==> config.mk <==
export PLATFORM = ihp-sg13g2
export DESIGN_NAME = fifo_rd_prefetch
export DESIGN_NICKNAME = d
export VERILOG_FILES = /design/src/rtl/fifo_pkg.sv /design/src/rtl/fifo_rd_prefetch.sv
export SDC_FILE = /design/constraint.sdc
export NUM_CORES = 1
export LEC_CHECK = 0
export BUFFER_PORTS_ARGS = -buffer_cell sg13g2_buf_2
export CAP_MARGIN = 20
export CORE_MARGIN = 22
export CORE_UTILIZATION = 30
export CTS_BUF_LIST = sg13g2_buf_2 sg13g2_buf_4 sg13g2_buf_8
export DETAILED_ROUTE_END_ITERATION = 8
export GPL_ROUTABILITY_DRIVEN = 0
export SLEW_MARGIN = 15
export SYNTH_ARGS = -nofsm -noshare
export SYNTH_HDL_FRONTEND = slang
export SYNTH_SLANG_ARGS = --single-unit
==> constraint.sdc <==
create_clock -name rclk -period 3.3 [get_ports rclk]
set_input_delay 0.66 -clock rclk [delete_from_list [all_inputs] [get_ports rclk]]
set_output_delay 0.66 -clock rclk [all_outputs]
set_load 0.005 [all_outputs]
==> src/rtl/fifo_pkg.sv <==
// Shared types and defaults for the FIFO read-side prefetch block.
package fifo_pkg;

  localparam int unsigned DEF_DATA_WIDTH = 8;
  localparam int unsigned DEF_CNT_WIDTH  = 16;

  // Encoding equals the number of buffered words.
  typedef enum logic [1:0] {
    OCC_EMPTY = 2'd0,
    OCC_ONE   = 2'd1,
    OCC_TWO   = 2'd2
  } occ_t;

  function automatic logic [1:0] occ_count(input occ_t o);
    return 2'(o);
  endfunction

endpackage

==> src/rtl/fifo_rd_prefetch.sv <==
// Read-side FIFO consumer: turns the r_en/data_out/empty pull interface into a
// valid/ready stream through a 2-entry (head/skid) prefetch buffer.
module fifo_rd_prefetch
  import fifo_pkg::*;
#(
  parameter int unsigned DATA_WIDTH = DEF_DATA_WIDTH,
  parameter int unsigned CNT_WIDTH  = DEF_CNT_WIDTH
) (
  input  logic                  rclk,
  input  logic                  rrst_n,
  input  logic                  fifo_empty,
  input  logic [DATA_WIDTH-1:0] fifo_data,
  output logic                  fifo_r_en,
  input  logic                  flush,
  output logic                  m_valid,
  input  logic                  m_ready,
  output logic [DATA_WIDTH-1:0] m_data,
  output logic [CNT_WIDTH-1:0]  word_cnt
);

  occ_t                  r_occ;
  occ_t                  w_occ_nxt;
  logic                  r_inflight;
  logic                  r_drop;
  logic [DATA_WIDTH-1:0] r_head;
  logic [DATA_WIDTH-1:0] r_skid;
  logic [DATA_WIDTH-1:0] w_head_nxt;
  logic [DATA_WIDTH-1:0] w_skid_nxt;
  logic [CNT_WIDTH-1:0]  r_word_cnt;
  logic                  w_pop;
  logic                  w_cap;
  logic [2:0]            w_level;

  assign m_valid  = (r_occ != OCC_EMPTY);
  assign m_data   = r_head;
  assign word_cnt = r_word_cnt;

  assign w_pop = m_valid & m_ready;
  // A word landing during flush is discarded along with the buffer contents.
  assign w_cap = r_inflight & ~r_drop & ~flush;

  // Projected occupancy after this cycle, counting the word already in flight.
  assign w_level   = {1'b0, occ_count(r_occ)} + {2'b00, r_inflight} - {2'b00, w_pop};
  // rrst_n gating keeps the FIFO untouched while reset is held.
  assign fifo_r_en = rrst_n & ~fifo_empty & ~flush & (w_level < 3'd2);

  // Next occupancy and head/skid contents from capture and pop.
  always_comb begin
    w_occ_nxt  = r_occ;
    w_head_nxt = r_head;
    w_skid_nxt = r_skid;
    if (flush) begin
      w_occ_nxt = OCC_EMPTY;
    end else begin
      case (r_occ)
        OCC_EMPTY: begin
          if (w_cap) begin
            w_head_nxt = fifo_data;
            w_occ_nxt  = OCC_ONE;
          end
        end
        OCC_ONE: begin
          if (w_cap && w_pop) begin
            w_head_nxt = fifo_data;
          end else if (w_cap) begin
            w_skid_nxt = fifo_data;
            w_occ_nxt  = OCC_TWO;
          end else if (w_pop) begin
            w_occ_nxt = OCC_EMPTY;
          end
        end
        OCC_TWO: begin
          if (w_pop) begin
            w_head_nxt = r_skid;
            if (w_cap) begin
              w_skid_nxt = fifo_data;
            end else begin
              w_occ_nxt = OCC_ONE;
            end
          end
        end
        default: w_occ_nxt = OCC_EMPTY;
      endcase
    end
  end

  // State, buffer, in-flight tracking and delivered-word counter.
  always_ff @(posedge rclk or negedge rrst_n) begin
    if (!rrst_n) begin
      r_occ      <= OCC_EMPTY;
      r_inflight <= 1'b0;
      r_drop     <= 1'b0;
      r_head     <= '0;
      r_skid     <= '0;
      r_word_cnt <= '0;
    end else begin
      r_occ      <= w_occ_nxt;
      r_inflight <= fifo_r_en;
      r_drop     <= flush & r_inflight;
      r_head     <= w_head_nxt;
      r_skid     <= w_skid_nxt;
      if (w_pop) begin
        r_word_cnt <= r_word_cnt + CNT_WIDTH'(1);
      end
    end
  end

  // The read-issue rule guarantees a full buffer never receives a word without a pop.
  a_no_overflow: assert property (@(posedge rclk) disable iff (!rrst_n)
    !((r_occ == OCC_TWO) && w_cap && !w_pop));

endmodule

==> results of run 1 <==
power groups by stage:
stage	Clock (mW)	Sequential [mW]	Combinational, mW
after detailed placement	0	0.704	0.108
after CTS	0.211	0.698	0.108
after global routing	0.228	0.702	0.116
after floorplan	0	0.700	0.0467
final	0.205	0.696	0.103
after global placement	0	0.703	0.106
Yosys cell counts:
master    number  area (um^2)
inv_1          3         16.3
and2_1         2         18.1
nand2_1        4         29.0
and3_1         1         12.7
dfrbpq_1      36         1760
buf_1          2         14.5
nand3_1        7         63.5
nor2b_1        4         36.3
a21oi_2        1         14.5
nand4_1        4         43.5
a21oi_1        3         27.2
and4_1         1         14.5
or2_2          1         10.9
nor2_1         3         21.8
xor2_1         2         29.0
mux2_1        25          454
a21o_1         2         25.4
a22oi_1        2         21.7
xnor2_1       14          203
nand2b_1       6         54.4
buf_8          2         47.2
or3_1          1         12.7
nor4_2         1         21.8
nor3_1         1         9.07
o21ai_1        3         27.2
worst max path at each step:
stage / from / end / slack (ns)
floorplan: m_ready / fifo_r_en / 1.62
global placement: m_ready / fifo_r_en / 1.51
detailed placement: m_ready / word_cnt[15] / 1.47
CTS: m_ready / fifo_r_en / 1.48
global route: m_ready / fifo_r_en / 1.42
finish: m_ready / fifo_r_en / 1.49
stage by stage:
stage | total power, mW | cell area (um^2) | setup WS [ns]
CTS | 1.02 | 3490 | 1.48
floorplan | 0.747 | 2990 | 1.62
detailed placement | 0.812 | 3330 | 1.47
global placement | 0.810 | 3330 | 1.51
global route | 1.05 | 3490 | 1.42
finish | 1.00 | 3490 | 1.49
layout make-up:
cell class	instances	area share, %
Sequential cell	36	50.6
Multi-Input combinational cell	88	33.0
Timing Repair Buffer	46	11.6
Clock buffer	9	3.75
Clock inverter	4	0.625
Inverter	3	0.469
sequential cells by signal, summed over array words and instances, names as in the netlist:
signal and count:
r_drop 1, r_occ 2, r_skid 8, word_cnt 16, m_data 8, r_inflight 1
cells by family (layout without fill, tap and decap cells):
logic type | count (synthesis) | in the layout | share of synthesized area (%)
DFF | 36 | 36 | 58.9
and+or+nand+nor | 36 | 36 | 11.6
muxes | 25 | 25 | 15.2
buffers and inverters | 7 | 62 | 2.61
AOI/OAI and AO/OA | 11 | 11 | 3.88
xor gates and xnor gates | 16 | 16 | 7.76
layer usage:
metal | part of all wire, % | global-route usage, % | up-vias
Metal1 | - | - | 594
Metal2 | 56 | 8.86 | 452
Metal3 | 43 | 5.57 | 4
Metal4 | 0.66 | 0 | 0
Metal5 | 0 | 0 | -
==> qor.yml, run 1 <==
status: "complete, no violations"
num_rows: 26
fmax_mhz: 551
clock-skew-final_ns: 0.00530
cp.arrival_ns: 1.15
drt_wl_total_um: 4880
die_height_um: 144
rr_endpoint: "word_cnt[12]"
core-area_um2: 9770
cts_hold_buffers: 0
wl_metal3_um: 2100
cts-buffers-inserted: 9
drv_fanout: 0
ys_seq_area_share_pct: 58.9
ys_warn_count: 1
dr_wl_metal4_um: 32
worst_ep_required_time_ns: 2.64
clkTransAtPathRegs_ns: 0.04
cts_tree: "built"
max_cap_viol_count: 0
htree_levels: 3
seq_area_um2: 1760
seqPwrFrac_pct: 69.3
layout_common_cells: "38 x buf_2, 36 x dfrbpq_1, 25 x mux2_1"
grt_max_degree: 9
critical_path_class: "in2out"
worst_pin_slew_ns: 0.343
path_buf_inv: 3
worstHoldEndpoint: "word_cnt[15]"
syn_area_per_cell_um2: 22.8
peakVddDrop_uv: 1310
path_cells: "buf_2 > inv_1 > o21ai_1 > nand3_1 > a21oi_1 > buf_2"
p_switching_mw: 0.169
die_w_um: 144
post-place-cells: 173
cp_common_cell: "buf_2"
drv_slew: 0
reg2reg_depth: 5
place.port_buffers: 38
cell_internal_pwr_mw: 0.834
die-area_um2: 20700
grt_use_total_pct: 3.50
clock_latency_ns: 0.22
via_per_inst: 5.65
tap_cells: 0
rrSetupSlack_ns: 2.08
cts.path.max_buffers: 2
vias: 1050
synth.cell_area_um2: 2990
critical_path_depth: 6
slew_headroom_pct: 86.3
wl_per_cell_um: 26.2
drc: 0
stdcell_count: 186
p_leak_nw: 410
ios: 39
layout_commonest_cell: "buf_2"
fillers: 625
setup_viol: 0
cp_max_fo: 3
final_hold_viol_count: 0
grt_pass1_wl_um: 7470
drtIter0Drc: 37
synthDistinctLibCells: 25
end_kind: "primary output"
p_comb_share_pct: 10.2
hold_ws_ns: 0.280
ant_nets: 0
min_path_cells: 1
hp-class: "reg2reg"
cts-root-buf: "buf_4"
fin_nets: 197
start_util_pct: 30.6
syn2layout_area_growth_pct: 16.5
fin_crit_sh_pct: 55.0
dpl.hpwl_um: 3710
synth_fp_nets: 144
clock-sinks: 36
fin_tns_setup_ns: 0
cp_slowest_stage_delay_ns: 0.11
overflow: 0
synth_seq_cells: 36
cp_slowest_cell: "o21ai_1"
postCtsSetupBuffers: 0
metal2_length_um: 2740
drive_above_1_share_pct: 26.9
grt_pass1_vias: 1127
n_antenna_cell: 0
synth_cells: 131
multi_input_area_um2: 1150
firstDrtPassIters: 2
p_per_area_nw_per_um2: 288
rr_startpoint: "r_occ[0]"
start_kind: "input pin"
post_cts_resized: 0
clockPowerShare_pct: 20.4
antenna_found_initial: 0
hold_start: "word_cnt[15]"
rsz0062_at_grt: "no"
critical-path-top-delay-family: "buffers and inverters"
p_sw_share_pct: 16.8
period_needed_ns: 1.81
finish.utilization_pct: 35.7
Note: power is estimated with default switching activity, not from simulation.
==> inputs of run 2 (changes only) <==
--- a/config.mk
+++ b/config.mk
@@ -5,6 +5,7 @@
 export SDC_FILE = /design/constraint.sdc
 export NUM_CORES = 1
 export LEC_CHECK = 0
+export ABC_AREA = 1
 export BUFFER_PORTS_ARGS = -buffer_cell sg13g2_buf_2
 export CAP_MARGIN = 20
 export CORE_MARGIN = 22
==> constraint.sdc (replaced) <==
create_clock -name rclk -period 1.55 [get_ports rclk]
set_input_delay 0.31 -clock rclk [delete_from_list [all_inputs] [get_ports rclk]]
set_output_delay 0.31 -clock rclk [all_outputs]
set_load 0.005 [all_outputs]
==> qor.yml, run 2 <==
ant_nets: 0
p_leak_nw: 398
rrSetupSlack_ns: 0.23
grt_pass1_wl_um: 8510
worst_pin_slew_ns: 0.442
tap_cells: 0
core-area_um2: 9720
syn2layout_area_growth_pct: 19.8
start_util_pct: 30.3
multi_input_area_um2: 1020
wl_per_cell_um: 23.0
cts-root-buf: "buf_4"
yosysTopAreaCellShare_pct: 60.0
finish.utilization_pct: 36.3
fin_nets: 246
largest_register_ffs: 16
rsz0062_at_grt: "no"
fin_tns_setup_ns: 0
synth_fp_nets: 188
grt_use_total_pct: 3.96
rr_endpoint: "m_data[2]"
hp-class: "in2reg"
hold_start: "flush"
post-place-cells: 222
clock-skew-final_ns: 0.00315
ys_warn_count: 1
grtUsagemetal3_pct: 6.78
min_path_cells: 3
place_area_um2: 3370
clock_latency_ns: 0.22
yosysTopAreaCell: "dfrbpq_1"
postLayoutSetupSlackWorst_ns: 0.228
firstDrtPassIters: 4
antenna_found_initial: 0
peakVddDrop_uv: 5360
clock-sinks: 36
fillers: 647
synth_most_common_cell: "dfrbpq_1"
via_per_inst: 5.53
max_cap_viol_count: 0
metal2_usage_pct: 9.33
place.port_buffers: 38
drv_slew: 0
drtIter0Drc: 76
period_needed_ns: 1.32
worst_ep_required_time_ns: 1.65
cts_hold_buffers: 0
dpl.hpwl_um: 4220
n_antenna_cell: 0
slew_headroom_pct: 82.4
stdcell_count: 235
cts_tree: "built"
clkTransAtPathRegs_ns: 0.04
die_height_um: 143
final_hold_viol_count: 0
layout_commonest_cell: "buf_2"
yosys_most_used_dff: "dfrbpq_1"
post_cts_resized: 0
syn_area_per_cell_um2: 16.8
cp_max_fo: 8
hold_ws_ns: 0.244
ys_seq_area_share_pct: 60.0
pre_cts_slack_ns: 0.105
drive_above_1_share_pct: 24.7
start_kind: "register"
synth_seq_cells: 36
htree_levels: 3
end_kind: "register"
synthTopCellsByCount: "36 x dfrbpq_1, 25 x nor2_1, 24 x a21oi_1, 23 x inv_1, 15 x o21ai_1"
synth.cell_area_um2: 2940
die-area_um2: 20500
drc: 0
gr-usage-metal4_pct: 0.0235
drv_fanout: 0
rr_startpoint: "r_inflight"
fmax_mhz: 756
layout_common_cells: "40 x buf_2, 36 x dfrbpq_1, 27 x inv_1"
cts.path.max_buffers: 2
die_w_um: 143
overflow: 0
worstHoldEndpoint: "r_drop"
status: "complete, no violations"
drt_wl_total_um: 5400
fin_total_pwr_mw: 2.47
final_area_um2: 3520
grt_pass1_vias: 1395
cp.arrival_ns: 1.42
num_rows: 26
p_per_area_nw_per_um2: 700
top_usage_layer: "Metal2"
fin_crit_sh_pct: 85.3
ios: 39
synthDistinctLibCells: 19
ys_top_cells_by_area: "dfrbpq_1 60%, a21oi_1 7.4%, nor2_1 6.2%, o21ai_1 4.6%, inv_1 4.3%"
setup_viol: 0
grt_max_degree: 9
synth_cells: 175
seq_area_um2: 1760
cts-buffers-inserted: 9
postCtsSetupBuffers: 0
reg2reg_depth: 9
critical_path_class: "reg2reg"
vias: 1299
-- run 2: changes by cell type after synthesis, sizes merged, moves of 2 or more --
| cell | previous run | this run |
|---|---|---|
| xnor2 | 14 | 5 |
| nand2 | 4 | 16 |
| mux2 | 25 | 0 |
| xor2 | 2 | 4 |
| nor2 | 3 | 27 |
| a21o | 2 | 0 |
| a21oi | 4 | 24 |
| nor2b | 4 | 6 |
| o21ai | 3 | 15 |
| nand4 | 4 | 2 |
| nor3 | 1 | 3 |
| inv | 3 | 24 |
| nand2b | 6 | 0 |
-- run 2: cells by family (layout without fill, tap and decap cells) --
group           Yosys count  count (layout)  share of synthesized area [%]
flops                    36              36                           60.0
buf+inv                  28              88                           5.49
xor+xnor                  9               9                           4.44
simple gates             62              62                           17.7
compound gates           40              40                           12.4
-- run 2: final cells by class --
cell class | instances | share of cell area [%]
Sequential cell | 36 | 50.1
Timing Repair Buffer | 51 | 13.0
Multi-Input combinational cell | 111 | 28.8
Clock inverter | 4 | 0.618
Clock buffer | 9 | 3.71
Inverter | 24 | 3.76
-- run 2: metal layers --
metal	vias up	wire, um
Metal1	710	-
Metal5	-	0
Metal4	0	45
Metal3	8	2600
Metal2	581	2760
-- run 2: worst max-delay path by stage --
stage           startpoint      endpoint  slack [ns]  cells past startpoint
5_1_grt        word_cnt[1]  word_cnt[13]        0.06                      9
2_1_floorplan  word_cnt[1]  word_cnt[15]        0.22                      8
3_5_place_dp         flush     m_data[6]        0.11                      9
3_3_place_gp         flush     m_data[2]        0.15                      9
6_report        r_inflight     m_data[2]        0.23                      9
4_1_cts        word_cnt[1]  word_cnt[15]        0.21                      8
-- run 2: report_power, final --
group | switching [mW] | total (mW) | internal (mW)
logic | 0.177 | 0.367 | 0.191
clock network | 0.221 | 0.442 | 0.220
registers | 0.105 | 1.66 | 1.55
-- run 2: critical path, stage by stage (launching register included) --
cell      delay (ns)
dfrbpq_1        0.20
inv_1           0.05
nor2_1          0.09
nand2_1         0.11
inv_1           0.08
nand4_1         0.13
a21oi_1         0.23
buf_1           0.20
nor2_1          0.06
a21oi_1         0.06
